`src/rtl/fram_spi_reader.sv`:
```
// SPI mode-0 burst reader for the configuration FRAM (READ 0x03, 16-bit address).
// One request in flight plus one pending slot; one byte per valid pulse.
module fram_spi_reader #(
  parameter int         CLK_DIV      = 4,
  parameter int         CS_SETUP_CYC = 2,
  parameter int         CS_HOLD_CYC  = 2,
  parameter int         CS_GAP_CYC   = 4,
  parameter logic [7:0] CMD_READ     = 8'h03
) (
  input  logic        sys_clk,
  input  logic        glbl_rst,
  input  logic        afpga_fram_rden,
  input  logic [10:0] afpga_fram_length,
  input  logic [15:0] afpga_fram_addr,
  output logic        init_fram_valid,
  output logic        init_fram_last,
  output logic [7:0]  init_fram_data,
  output logic        fram_busy,
  output logic        req_drop,
  output logic        fram_cs_n,
  output logic        fram_sclk,
  output logic        fram_mosi,
  input  logic        fram_miso
);

  localparam int TMAX = 2 * CLK_DIV + CS_SETUP_CYC
                      + CS_HOLD_CYC + CS_GAP_CYC;
  localparam int CW = $clog2(TMAX + 1);

  localparam logic [CW-1:0] SAMPLE_AT = CW'(CLK_DIV - 1);
  localparam logic [CW-1:0] HIGH_AT   = CW'(CLK_DIV);
  localparam logic [CW-1:0] BIT_END   = CW'(2 * CLK_DIV - 1);
  localparam logic [CW-1:0] SETUP_END = CW'(CS_SETUP_CYC - 1);
  localparam logic [CW-1:0] HOLD_END  = CW'(CLK_DIV + CS_HOLD_CYC - 1);
  localparam logic [CW-1:0] GAP_END   = CW'(CS_GAP_CYC - 1);

  typedef enum logic [2:0] {
    S_IDLE,
    S_SETUP,
    S_CA,
    S_DATA,
    S_HOLD,
    S_GAP
  } state_t;

  state_t      state;
  state_t      state_n;
  logic [CW-1:0] cnt;
  logic [CW-1:0] cnt_n;
  logic [4:0]  bit_q;
  logic [4:0]  bit_n;
  logic [10:0] byte_q;
  logic [10:0] byte_n;
  logic [10:0] len_q;
  logic [10:0] len_last;
  logic [23:0] tx;
  logic [23:0] tx_n;
  logic [7:0]  rx;
  logic        rdy;
  logic        rden_d;
  logic        req;
  logic        req_ok;
  logic        start;
  logic        pend_v;
  logic [15:0] pend_addr;
  logic [10:0] pend_len;
  logic [15:0] start_addr;
  logic [10:0] start_len;
  logic        sample;
  logic        shift_n;

  assign len_last   = len_q - 11'd1;
  assign req        = afpga_fram_rden & ~rden_d;
  assign req_ok     = req & (afpga_fram_length != 11'd0);
  assign start_addr = pend_v ? pend_addr : afpga_fram_addr;
  assign start_len  = pend_v ? pend_len : afpga_fram_length;
  assign sample     = (state == S_DATA) && (cnt == SAMPLE_AT);
  assign shift_n    = (state_n == S_CA) || (state_n == S_DATA);

  always_comb begin
    state_n = state;
    cnt_n   = cnt + CW'(1);
    bit_n   = bit_q;
    byte_n  = byte_q;
    start   = 1'b0;
    unique case (state)
      S_IDLE: begin
        cnt_n = '0;
        if (pend_v || req_ok) begin
          start   = 1'b1;
          state_n = S_SETUP;
        end
      end
      S_SETUP: begin
        if (cnt == SETUP_END) begin
          state_n = S_CA;
          cnt_n   = '0;
          bit_n   = 5'd0;
        end
      end
      S_CA: begin
        if (cnt == BIT_END) begin
          cnt_n = '0;
          if (bit_q == 5'd23) begin
            state_n = S_DATA;
            bit_n   = 5'd0;
            byte_n  = 11'd0;
          end else begin
            bit_n = bit_q + 5'd1;
          end
        end
      end
      S_DATA: begin
        if (cnt == BIT_END) begin
          cnt_n = '0;
          if (bit_q == 5'd7) begin
            bit_n = 5'd0;
            if (byte_q == len_last) begin
              state_n = S_HOLD;
            end else begin
              byte_n = byte_q + 11'd1;
            end
          end else begin
            bit_n = bit_q + 5'd1;
          end
        end
      end
      S_HOLD: begin
        if (cnt == HOLD_END) begin
          state_n = S_GAP;
          cnt_n   = '0;
        end
      end
      S_GAP: begin
        if (cnt == GAP_END) begin
          cnt_n = '0;
          // a request arriving on the exit cycle is visible here
          if (pend_v || req_ok) begin
            start   = 1'b1;
            state_n = S_SETUP;
          end else begin
            state_n = S_IDLE;
          end
        end
      end
      default: begin
        state_n = S_IDLE;
        cnt_n   = '0;
      end
    endcase
  end

  always_comb begin
    tx_n = tx;
    if (start) begin
      tx_n = {CMD_READ, start_addr};
    end else if (state == S_CA && cnt == BIT_END) begin
      tx_n = {tx[22:0], 1'b0};
    end
  end

  always_ff @(posedge sys_clk) begin
    if (glbl_rst) begin
      state           <= S_IDLE;
      cnt             <= '0;
      bit_q           <= 5'd0;
      byte_q          <= 11'd0;
      len_q           <= 11'd0;
      tx              <= 24'd0;
      rx              <= 8'd0;
      rdy             <= 1'b0;
      rden_d          <= 1'b0;
      pend_v          <= 1'b0;
      pend_addr       <= 16'd0;
      pend_len        <= 11'd0;
      init_fram_valid <= 1'b0;
      init_fram_last  <= 1'b0;
      init_fram_data  <= 8'd0;
      fram_busy       <= 1'b0;
      req_drop        <= 1'b0;
      fram_cs_n       <= 1'b1;
      fram_sclk       <= 1'b0;
      fram_mosi       <= 1'b0;
    end else begin
      state  <= state_n;
      cnt    <= cnt_n;
      bit_q  <= bit_n;
      byte_q <= byte_n;
      tx     <= tx_n;
      rden_d <= afpga_fram_rden;
      if (start) begin
        len_q <= start_len;
      end
      if (req_ok && !pend_v && !start) begin
        pend_v    <= 1'b1;
        pend_addr <= afpga_fram_addr;
        pend_len  <= afpga_fram_length;
      end else if (start && pend_v) begin
        pend_v <= 1'b0;
      end
      req_drop  <= req_ok & pend_v;
      fram_cs_n <= (state_n == S_IDLE) || (state_n == S_GAP);
      fram_sclk <= shift_n && (cnt_n >= HIGH_AT);
      fram_mosi <= (state_n == S_CA) ? tx_n[23] : 1'b0;
      fram_busy <= (state_n != S_IDLE);
      if (sample) begin
        rx <= {rx[6:0], fram_miso};
      end
      // byte is complete one cycle after its 8th sample
      rdy             <= sample && (bit_q == 5'd7);
      init_fram_valid <= rdy;
      init_fram_last  <= rdy && (byte_q == len_last);
      if (rdy) begin
        init_fram_data <= rx;
      end
    end
  end

endmodule

```
`config.mk`:
```
export PLATFORM = ihp-sg13g2
export DESIGN_NAME = fram_spi_reader
export DESIGN_NICKNAME = d
export VERILOG_FILES = /design/src/rtl/fram_spi_reader.sv
export SDC_FILE = /design/constraint.sdc
export NUM_CORES = 1
export LEC_CHECK = 0
export BUFFER_PORTS_ARGS = -buffer_cell sg13g2_buf_2
export CAP_MARGIN = 25
export CORE_MARGIN = 17
export CORE_UTILIZATION = 55
export CTS_BUF_LIST = sg13g2_buf_2
export CTS_CLUSTER_SIZE = 8
export DETAILED_ROUTE_END_ITERATION = 6
export GPL_TIMING_DRIVEN = 1
export HOLD_SLACK_MARGIN = 0.1
export PLACE_DENSITY = 0.81
export SKIP_LAST_GASP = 1
export SLEW_MARGIN = 5
export SYNTH_ARGS = -nofsm -noshare
export SYNTH_HDL_FRONTEND = slang
export SYNTH_SLANG_ARGS = --single-unit
```
`constraint.sdc`:
```
create_clock -name sys_clk -period 2.2 [get_ports sys_clk]
set_input_delay 0.33 -clock sys_clk [delete_from_list [all_inputs] [get_ports sys_clk]]
set_output_delay 0.33 -clock sys_clk [all_outputs]
set_load 0.02 [all_outputs]
```
======== Word level (Yosys, flattened, before mapping) ========
Index checks and enable logic that the tools add are counted.
storage, ports and cells
  flip-flop bits (word level) ............. 112
  bits in latches ......................... 0
  RAM bits ................................ 0
  bits in read-only memories .............. 0
  input port bits ......................... 31
  output and inout bits ................... 15
  logic and storage cells ................. 116
  memories ................................ 0
cells by class
  add/subtract/negate cells ............... 4
  $mul .................................... 0
  div/mod/pow operators ................... 0
  order comparisons ....................... 1
  eq/ne operators ......................... 21
  shift-type cells ........................ 0
  muxes and demuxes ....................... 37
  bitwise gates (word level) .............. 5
  reductions and logical operators ........ 26
operators with widths
  operator                                                               count
  11-bit 2-to-1 mux                                                      6
  24-bit 2-to-1 mux                                                      2
  5-bit 2-to-1 mux                                                       9
  3-bit 2-to-1 mux                                                       9
  11-bit one-hot mux with 2 select lines                                 1
  5-bit one-hot mux with 4 select lines                                  1
  3-bit one-hot mux with 6 select lines                                  1
  16-bit 2-to-1 mux                                                      1
  5-bit by 3-bit equality test with 1-bit output, second input constant  3
  5-bit one-hot mux with 3 select lines                                  1
  3-bit by 2-bit equality test with 1-bit output, second input constant  4
  11-bit by 1-bit adder with 11-bit output, second input constant        1
  11-bit equality test                                                   1
  11-bit nonzero test                                                    1
  11-bit by 1-bit subtractor with 11-bit output, second input constant   1
  5-bit by 1-bit adder with 5-bit output, second input constant          2
  3-bit equality test, second input constant                             3
  1-bit logical AND                                                      8
  2-bit != test, second input constant                                   4
  3-bit zero test                                                        2
  6-bit AND reduction                                                    1
  2-bit nonzero test                                                     3
  3-bit nonzero test                                                     2
  2-bit OR reduction                                                     3
  other kinds (13)                                                       24

======== Logic depth before layout (Yosys ltp) ========
Gate-level depths: netlist of the first run.
  depth after elaboration ................. 10
  mapped depth ............................ 10
  depth with buffers taken out ............ 7

======== Worst setup path before layout of the first run ========
OpenSTA, ideal clock, no wires.
  path kind ............................... flip-flop to flip-flop
  start ................................... register len_q[0]
  end ..................................... register byte_q[6]
  setup time .............................. 132 ps
  arrival time ............................ 1343 ps
  data required time ...................... 2068 ps
  slack ................................... 725 ps
  stages on the path, launching flop included .. 11
  path buffers ............................ 3
  clock period less this slack ............ 1475 ps
  cells stage by stage .................... dfrbpq_1 buf_16 nor4_2 xnor2_1 nand3b_1 a221oi_1 and3_1 buf_8 buf_16 or3_1 a21oi_2
between the ends
  longest elaborated chain between the ends .. 4
RTL lines
  item                                           line  text
  start: declaration                             54    logic [10:0] len_q;
  start signal: assignment                       192   len_q <= start_len;
  11-bit by 1-bit subtractor with 11-bit output  72    assign len_last = len_q - 11'd1;
  11-bit equality test                           118   if (byte_q == len_last) begin
  2-bit != test (no source line)                 -
  6-bit AND reduction (no source line)           -
  end signal: assignment                         188   byte_q <= byte_n;
  end: declaration                               52    logic [10:0] byte_q;
No other way between the ends.
A chain may end at the register's enable or synchronous reset.

======== Final worst setup path of the first run ========
  start ................................... register len_q[0]
  end ..................................... register byte_q[3]
The elaborated chain is that of the path after synthesis.

==> results_dict.tcl, run 1 <==
set metrics [dict create \
    io_buffers 45 \
    post_route_cells_drive_above_1_share_pct 10.5 \
    cts_resized 0 \
    place_congestion 0.527 \
    grt_first_pass_wirelength_um 29300 \
    tightestPinTransition_ns 0.519 \
    num_tap_cells 0 \
    die_area_um2 30300 \
    period_share_pct 81.2 \
    firstDrtPassIters 4 \
    htreeDepth 4 \
    postSynthAreaPerCell_um2 16.6 \
    hold_viol 0 \
    synth-seq-cells 112 \
    vias_per_cell 5.94 \
    final.min_clock_period_ns 1.79 \
    clock_skew_ns 0.0206 \
    critical_path_arrival_ns 2.01 \
    overflow 0 \
    syn_area_um2 10800 \
    cts.reportedPaths.clkPinSlew_ns 0.08 \
    cts_buffers 17 \
    grt_max_degree 17 \
    cp_max_fo 8 \
    maxSlewViolCount 0 \
    core-area_um2 19000 \
    num_io_pins 46 \
    ctsRootBufferMaster "buf_2" \
    wl_per_cell_um 21.8 \
    grt_setup_unrepaired "no" \
    clk_path_buf_depth 2 \
    clock.fmax_mhz 560 \
    drt-initial-drc-count 257 \
    route.detailed.drc 0 \
    ys.warnings.count 1 \
    final_core_util_pct 62.6 \
    dpl.hpwl_um 14200 \
    required_ns 2.42 \
    leakagePower_nw 489 \
    final-setup-viol-count 0 \
    initial_core_util_pct 56.7 \
    ir_worst_vdd_mv 4.08 \
    antenna_found_initial 0 \
    area_growth_pct 10.2 \
    grt_pass1_vias 4833 \
    violations "fanout limit" \
    syn_inst 649 \
    clock-sinks 112 \
    whs_path_depth 2 \
    status "complete, but fails checks" \
    critPathCaptureType "flip-flop" \
    p_total_mw 4.13 \
    hold_class "input pin to flip-flop" \
    die_h_um 174 \
    die_x_um 174 \
    dr_total_vias 4852 \
    slew_headroom_pct 79.3 \
    routed_wl_um 17800 \
    critPathKind "flip-flop to flip-flop" \
    clk_latency_ns 0.35 \
    final.setup.tns_ns 0 \
    grt_use_total_pct 8.06 \
    fillers 991 \
    start_kind "flip-flop" \
    n_antenna_cell 0 \
    cts_tree "done" \
    ys_seq_area_share_pct 50.9 \
    reg2reg_depth 8 \
    ys_types 39 \
    fin_nets 850 \
    power.density_nw_per_um2 347 \
    drv_cap 0 \
    fanout_violations 1 \
    ant_nets 0 \
    rows 36 \
]
[metrics by stage]
step	hold slack, ns	instances	area [um^2]	worst slack [ns]
CTS	0.122	816	11900	0.411
floorplan	0.272	760	11600	0.725
finish	0.149	817	11900	0.413
global route	0.101	817	11900	0.253
global placement	0.280	799	11700	0.496
detailed placement	0.289	799	11700	0.410
[path summary, 6_finish.rpt]
kind / start / end / slack [ns]
setup reg to reg: len_q[0] / byte_q[3] / 0.41
hold / removal: afpga_fram_rden / rden_d / 0.15
setup / recovery: len_q[0] / byte_q[3] / 0.41
hold reg to reg: tx[21] / tx[22] / 0.29
[sequential cells by signal, summed over array words and instances (netlist names), 3 cells and up]
name,cells
bit_q,5
byte_q,11
cnt,5
init_fram_data,8
len_q,11
pend_addr,16
pend_len,11
rx,8
state,3
tx,24
[power breakdown]
part	total (mW)	switching, mW	internal (mW)
clock network	0.555	0.402	0.152
logic	0.592	0.355	0.237
registers	2.99	0.0693	2.92
total	4.13	0.826	3.31
[synth_stat cells]
cell | count | area, um^2
nand2_1 | 146 | 1060
dfrbpq_1 | 112 | 5490
a21oi_1 | 100 | 907
buf_1 | 29 | 210
mux2_1 | 29 | 526
o21ai_1 | 26 | 236
nor2_1 | 18 | 131
a22oi_1 | 17 | 184
nand3_1 | 17 | 154
nand2b_1 | 16 | 145
nor3_1 | 12 | 109
or3_1 | 12 | 152
a21oi_2 | 11 | 160
buf_2 | 11 | 99.8
inv_1 | 10 | 54.4
nor2b_1 | 9 | 81.6
nand4_1 | 7 | 76.2
nor4_1 | 7 | 76.2
xnor2_1 | 7 | 102
xor2_1 | 7 | 102
and2_1 | 6 | 54.4
buf_4 | 5 | 72.6
a21o_1 | 4 | 50.8
and3_1 | 4 | 50.8
buf_8 | 4 | 94.3
buf_16 | 3 | 136
nand3b_1 | 3 | 38.1
or3_2 | 3 | 43.5
and3_2 | 2 | 25.4
nor2_2 | 2 | 21.8
nor4_2 | 2 | 43.5
a221oi_1 | 1 | 14.5
and4_1 | 1 | 14.5
nand2_2 | 1 | 10.9
nor2b_2 | 1 | 12.7
nor3_2 | 1 | 16.3
or2_1 | 1 | 9.07
or4_2 | 1 | 16.3
tiehi | 1 | 7.26
[per-layer routing]
layer   wire length [um]  vias up  global-route usage (%)
Metal2             10000     2172                    22.0
Metal5                13        -                       0
Metal3              7070      150                    11.4
Metal1                 -     2526                       -
Metal4               696        4                   0.164
[layout make-up]
class                   count  area, um^2  share of cell area (%)
repair buffers             92         758                    6.38
clock buffers              17         154                    1.30
multi-input cells         474        4620                    38.9
inverters                  10        54.4                   0.458
flip-flops and latches    112        5490                    46.1
tie cells                 112         813                    6.84
[worst max-delay path, stage by stage (launching register included)]
cell      delay, ns
dfrbpq_1       0.27
nor4_2         0.26
xnor2_1        0.14
nand3b_1       0.10
a221oi_1       0.26
and3_1         0.25
buf_1          0.18
or3_1          0.14
a21oi_2        0.06
[logic make-up (layout without fill, tap and decap cells)]
| group | count (synthesis) | after routing | share of synthesized area (%) |
|---|---|---|---|
| and+or+nand+nor | 272 | 272 | 21.7 |
| AOI/OAI and AO/OA | 159 | 159 | 14.4 |
| xor gates and xnor gates | 14 | 14 | 1.88 |
| muxes | 29 | 29 | 4.88 |
| DFF | 112 | 112 | 50.9 |
| other | 1 | 112 | 0.0673 |
| buffers and inverters | 62 | 119 | 6.19 |
[placed cells by master, fill, tap and decap left out]
cell type,instances
a21o_1,4
a21oi_1,100
a21oi_2,11
a221oi_1,1
a22oi_1,17
and2_1,6
and3_1,4
and3_2,2
and4_1,1
buf_1,46
buf_2,62
dfrbpq_1,112
dlygate4sd3_1,1
inv_1,10
mux2_1,29
nand2_1,146
nand2_2,1
nand2b_1,16
nand3_1,17
nand3b_1,3
nand4_1,7
nor2_1,18
nor2_2,2
nor2b_1,9
nor2b_2,1
nor3_1,12
nor3_2,1
nor4_1,7
nor4_2,2
o21ai_1,26
or2_1,1
or3_1,12
or3_2,3
or4_2,1
tiehi,112
xnor2_1,7
xor2_1,7
[timing repair]
item | 4_1_cts | 5_1_grt
setup buffers | 0 | 0
endpoints found under the hold margin | 0 | 1
hold buffers | 0 | 1
No activity file was read; power rests on OpenSTA's default activity.
==> run 2: changes to the inputs <==
- clock period: 2.2 -> 1.8 ns (I/O delays scaled with it)
==> results_dict.tcl, run 2 (synthesis gave the netlist of run 1 again) <==
set metrics [dict create \
    clock.fmax_mhz 582 \
    io_buffers 45 \
    worst_slack_ns 0.0813 \
    dr_wl_metal4_um 1060 \
    die_h_um 174 \
    path_depth 10 \
    path_cells "dlygate4sd3_1 > buf_2 > nor4_1 > nand3_1 > a21o_1 > and2_1 > nor2_2 > buf_1 > nand2_1 > a21oi_1" \
    cts_buffers 17 \
    cpLargestDelayFamily "simple AND/OR/NAND/NOR gates" \
    grt_use_total_pct 8.64 \
    ir_worst_vdd_mv 6.49 \
    hold_viol 0 \
    antenna_found_initial 0 \
    post_route_cells_drive_above_1_share_pct 10.4 \
    clk_path_buf_depth 2 \
    dpl.hpwl_um 14200 \
    critPathKind "input pin to flip-flop" \
    largest_register_ff_count 24 \
    status "complete, but fails checks" \
    crit_path_end "tx[4]" \
    critPathMaxStageDelay_ns 0.37 \
    grt_pass1_vias 5054 \
    timing.rr.end "len_q[1]" \
    tightestPinTransition_ns 0.511 \
    grt_first_pass_wirelength_um 31200 \
    clock_skew_ns 0.0100 \
    rows 36 \
    dr_total_vias 5124 \
    maxSlewViolCount 0 \
    vias_per_cell 5.97 \
    cts_tree "done" \
    cp-startpoint "afpga_fram_length[0]" \
    violations "fanout limit" \
    ctsRootBufferMaster "buf_2" \
    final_cells 859 \
    grt_max_degree 17 \
    n_antenna_cell 0 \
    hp-start "tx[20]" \
    place_congestion 0.488 \
    start_kind "input pin" \
    die_area_um2 30300 \
    critPathCaptureType "flip-flop" \
    die_x_um 174 \
    crit_buf_inv 3 \
    leakagePower_nw 468 \
    critical_path_arrival_ns 1.93 \
    pre_cts_ws_ns 0.0663 \
    wl_metal2_um 10100 \
    required_ns 2.02 \
    drt-initial-drc-count 310 \
    power.density_nw_per_um2 410 \
    fanout_violations 1 \
    num_tap_cells 0 \
    final.min_clock_period_ns 1.72 \
    reg2reg_depth 9 \
    final-setup-viol-count 0 \
    final_common_cell "nand2_1" \
    routed_wl_um 18800 \
    clock-sinks 112 \
    hold_class "flip-flop to flip-flop" \
    crit_slowest_cell "dlygate4sd3_1" \
    reg2reg_setup_slack_ns 0.11 \
    regMostFlops "tx" \
    ant_nets 0 \
    dp_cells 810 \
    final_cell_mix "nand2_1, dfrbpq_1, tiehi, a21oi_1, buf_2" \
    slew_headroom_pct 79.6 \
    top_regs "tx x24, pend_addr x16" \
    fin_nets 892 \
    wl_per_cell_um 21.9 \
    cts.reportedPaths.clkPinSlew_ns 0.08 \
    p_total_mw 5.12 \
    core-area_um2 19000 \
    period_share_pct 95.5 \
    htreeDepth 4 \
    cp_max_fo 6 \
    rr_startpoint "cnt[0]" \
    dr_wl_metal3_um 7630 \
    initial_core_util_pct 56.7 \
    firstDrtPassIters 5 \
    drv_cap 0 \
    area_growth_pct 15.6 \
    route.detailed.drc 0 \
    num_io_pins 46 \
    clk_latency_ns 0.36 \
    overflow 0 \
]
==> run 2: worst min-delay path by stage <==
stage / to / cells past startpoint / slack, ns
2_1_floorplan: tx[19] / 2 / 0.27
3_3_place_gp: tx[22] / 2 / 0.28
3_5_place_dp: tx[21] / 2 / 0.28
4_1_cts: tx[21] / 2 / 0.31
5_1_grt: pend_addr[12] / 2 / 0.33
6_report: tx[21] / 2 / 0.31
==> run 2: cell type report <==
class                      count  area (um^2)
clock buffer                  17          154
fill                         927         6530
inverter                      10         54.4
multi-input combinational    474         4640
sequential                   112         5490
tie                          112          813
timing repair buffer         134         1330
==> run 2: worst min-delay path, stage by stage, from the launching register on <==
cell,delay [ns]
dfrbpq_1,0.20
nand2_1,0.03
a21oi_1,0.05
==> run 2: report_power, final <==
part | switching [mW] | internal, mW
logic | 0.453 | 0.340
registers | 0.0900 | 3.57
clock network | 0.483 | 0.186
==> run 2: layer usage <==
layer	track usage, %	vias up	share of wire, %
Metal1	-	2610	-
Metal2	23.7	2309	54
Metal3	12.2	202	41
Metal4	0.0744	3	5.7
Metal5	0	-	0.096
==> run 2: timing repair <==
action	4_1_cts	5_1_grt
gates resized for setup	0	1
endpoints found under the hold margin	32	0
endpoints found under the setup margin	0	11
hold buffers	30	0
setup buffers	0	2
==> run 2: stage by stage <==
stage          hold WS [ns]  util (%)  cell area (um^2)  setup TNS, ns
2_1_floorplan         0.272         -             11600              0
3_5_place_dp          0.283      62.1             11800              0
4_1_cts               0.307      65.5             12400              0
5_1_grt               0.331      65.6             12500       -0.00176
6_report              0.307      65.6             12500              0
3_3_place_gp          0.280      62.1             11800              0
==> run 3: changes to the inputs <==
- CORE_ASPECT_RATIO: default -> 0.75
==> results_dict.tcl, run 3 (synthesis gave the netlist of run 1 again) <==
set metrics [dict create \
    start_kind "input pin" \
    final_common_cell "nand2_1" \
    dp_cells 809 \
    fin_nets 891 \
    top_regs "tx x24, pend_addr x16" \
    routed_wl_um 19000 \
    critPathCaptureType "flip-flop" \
    seq_area_um2 5490 \
    multi_input_area_um2 4630 \
    cts_tree "done" \
    final.setup.tns_ns 0 \
    clock_skew_ns 0.0114 \
    area_growth_pct 15.5 \
    cts_buffers 17 \
    wl_per_cell_um 22.1 \
    fillers 937 \
    critPathKind "input pin to flip-flop" \
    leakagePower_nw 460 \
    grt_pass1_vias 5074 \
    slew_headroom_pct 85.1 \
    ant_nets 0 \
    status "complete, but fails checks" \
    ir_worst_vdd_mv 7.69 \
    grt_use_total_pct 8.51 \
    dpl.hpwl_um 14400 \
    final_cell_mix "nand2_1, dfrbpq_1, tiehi, a21oi_1, buf_2" \
    route.detailed.drc 0 \
    cts.reportedPaths.clkPinSlew_ns 0.08 \
    clk_latency_ns 0.36 \
    violations "fanout limit" \
    pre_cts_ws_ns 0.0399 \
    ctsRootBufferMaster "buf_2" \
    fanout_violations 1 \
    drv_cap 0 \
    io_buffers 45 \
    combinationalPowerShare_pct 15.4 \
    final.min_clock_period_ns 1.76 \
    grt_first_pass_wirelength_um 30800 \
    clock.fmax_mhz 568 \
    htreeDepth 4 \
    switching_share_pct 20.0 \
    final-setup-viol-count 0 \
    cp_max_fo 8 \
    period_share_pct 97.9 \
    num_tap_cells 0 \
    clock-sinks 112 \
    drt-initial-drc-count 275 \
    core-area_um2 18900 \
    rows 31 \
    worst_slack_ns 0.0381 \
    die_h_um 155 \
    hold_class "flip-flop to flip-flop" \
    overflow 0 \
    clk_path_buf_depth 2 \
    pwr-share-seq_pct 71.4 \
    initial_core_util_pct 57.1 \
    grt_max_degree 17 \
    largest_register_ff_count 24 \
    firstDrtPassIters 5 \
    post_route_cells_drive_above_1_share_pct 10.6 \
    grt_setup_unrepaired "no" \
    dr_total_vias 5024 \
    critical_path_arrival_ns 2.01 \
    num_io_pins 46 \
    die_x_um 196 \
    die_area_um2 30400 \
    power.density_nw_per_um2 410 \
    regMostFlops "tx" \
    p_sw_mw 1.02 \
    antenna_found_initial 0 \
    p_int_mw 4.09 \
    required_ns 2.05 \
    maxSlewViolCount 0 \
    vias_per_cell 5.86 \
    clkPwrFrac_pct 13.1 \
    final_cells 858 \
    tightestPinTransition_ns 0.373 \
    hold_viol 0 \
    place_congestion 0.490 \
    n_antenna_cell 0 \
]
-- run 3: cell count changes in the layout (fill, tap and decap cells not counted) --
cell and change:
buf_1 -2, a21oi_1 -1, a21oi_2 +1, and3_1 -1
and3_2 +1, buf_2 +1, nor4_1 +1, nor4_2 -1
-- run 3: final cells by class --
cell class / count / share of cell area (%)
Sequential cell: 112 / 44.0
Tie cell: 112 / 6.52
Multi-Input combinational cell: 474 / 37.2
Timing Repair Buffer: 133 / 10.6
Inverter: 10 / 0.437
Clock buffer: 17 / 1.24
-- run 3: path summary, 6_finish.rpt --
path	startpoint	to	slack, ns	cells past startpoint
worst max-delay path	afpga_fram_length[1]	tx[8]	0.04	10
worst min-delay path	tx[21]	tx[22]	0.31	2
worst max register to register	len_q[1]	byte_q[7]	0.09	8
worst min register to register	tx[21]	tx[22]	0.31	2
-- run 3: worst max-delay path, cell delays in order --
cell           delay [ns]
dlygate4sd3_1        0.36
buf_2                0.09
nor4_1               0.26
nand3_1              0.17
a21o_1               0.17
and2_1               0.12
buf_1                0.17
buf_1                0.19
a22oi_1              0.13
a21oi_1              0.08
-- run 3: layer usage --
metal | global-route usage [%] | vias up | routed length, um
Metal4 | 0.120 | 8 | 695
Metal1 | - | 2619 | -
Metal2 | 22.1 | 2255 | 10300
Metal3 | 13.0 | 142 | 8010
Metal5 | 0 | - | 31
-- run 3: metrics by stage --
| stage | power [mW] | utilization, % | hold slack, ns | instance area, um^2 |
|---|---|---|---|---|
| finish | 5.11 | 65.9 | 0.307 | 12500 |
| global route | 5.31 | 65.9 | 0.326 | 12500 |
| CTS | 5.11 | 65.8 | 0.306 | 12400 |
| detailed placement | 4.45 | 62.4 | 0.284 | 11800 |
| global placement | 4.41 | 62.4 | 0.281 | 11800 |
| floorplan | 4.28 | - | 0.272 | 11600 |
-- run 3: timing repair --
| item | 4_1_cts | 5_1_grt |
|---|---|---|
| gates resized for setup | 0 | 2 |
| setup buffers | 0 | 2 |
| setup endpoints to repair | 0 | 19 |
| endpoints found under the hold margin | 33 | 0 |
| hold buffers | 30 | 0 |
-- run 3: power groups by stage --
stage               sequential [mW]  combinational (mW)  clock (mW)
global route                   3.65               0.874       0.779
floorplan                      3.70               0.584           0
detailed placement             3.73               0.721           0
finish                         3.65               0.788       0.672
global placement               3.72               0.692           0
CTS                            3.65               0.764       0.695
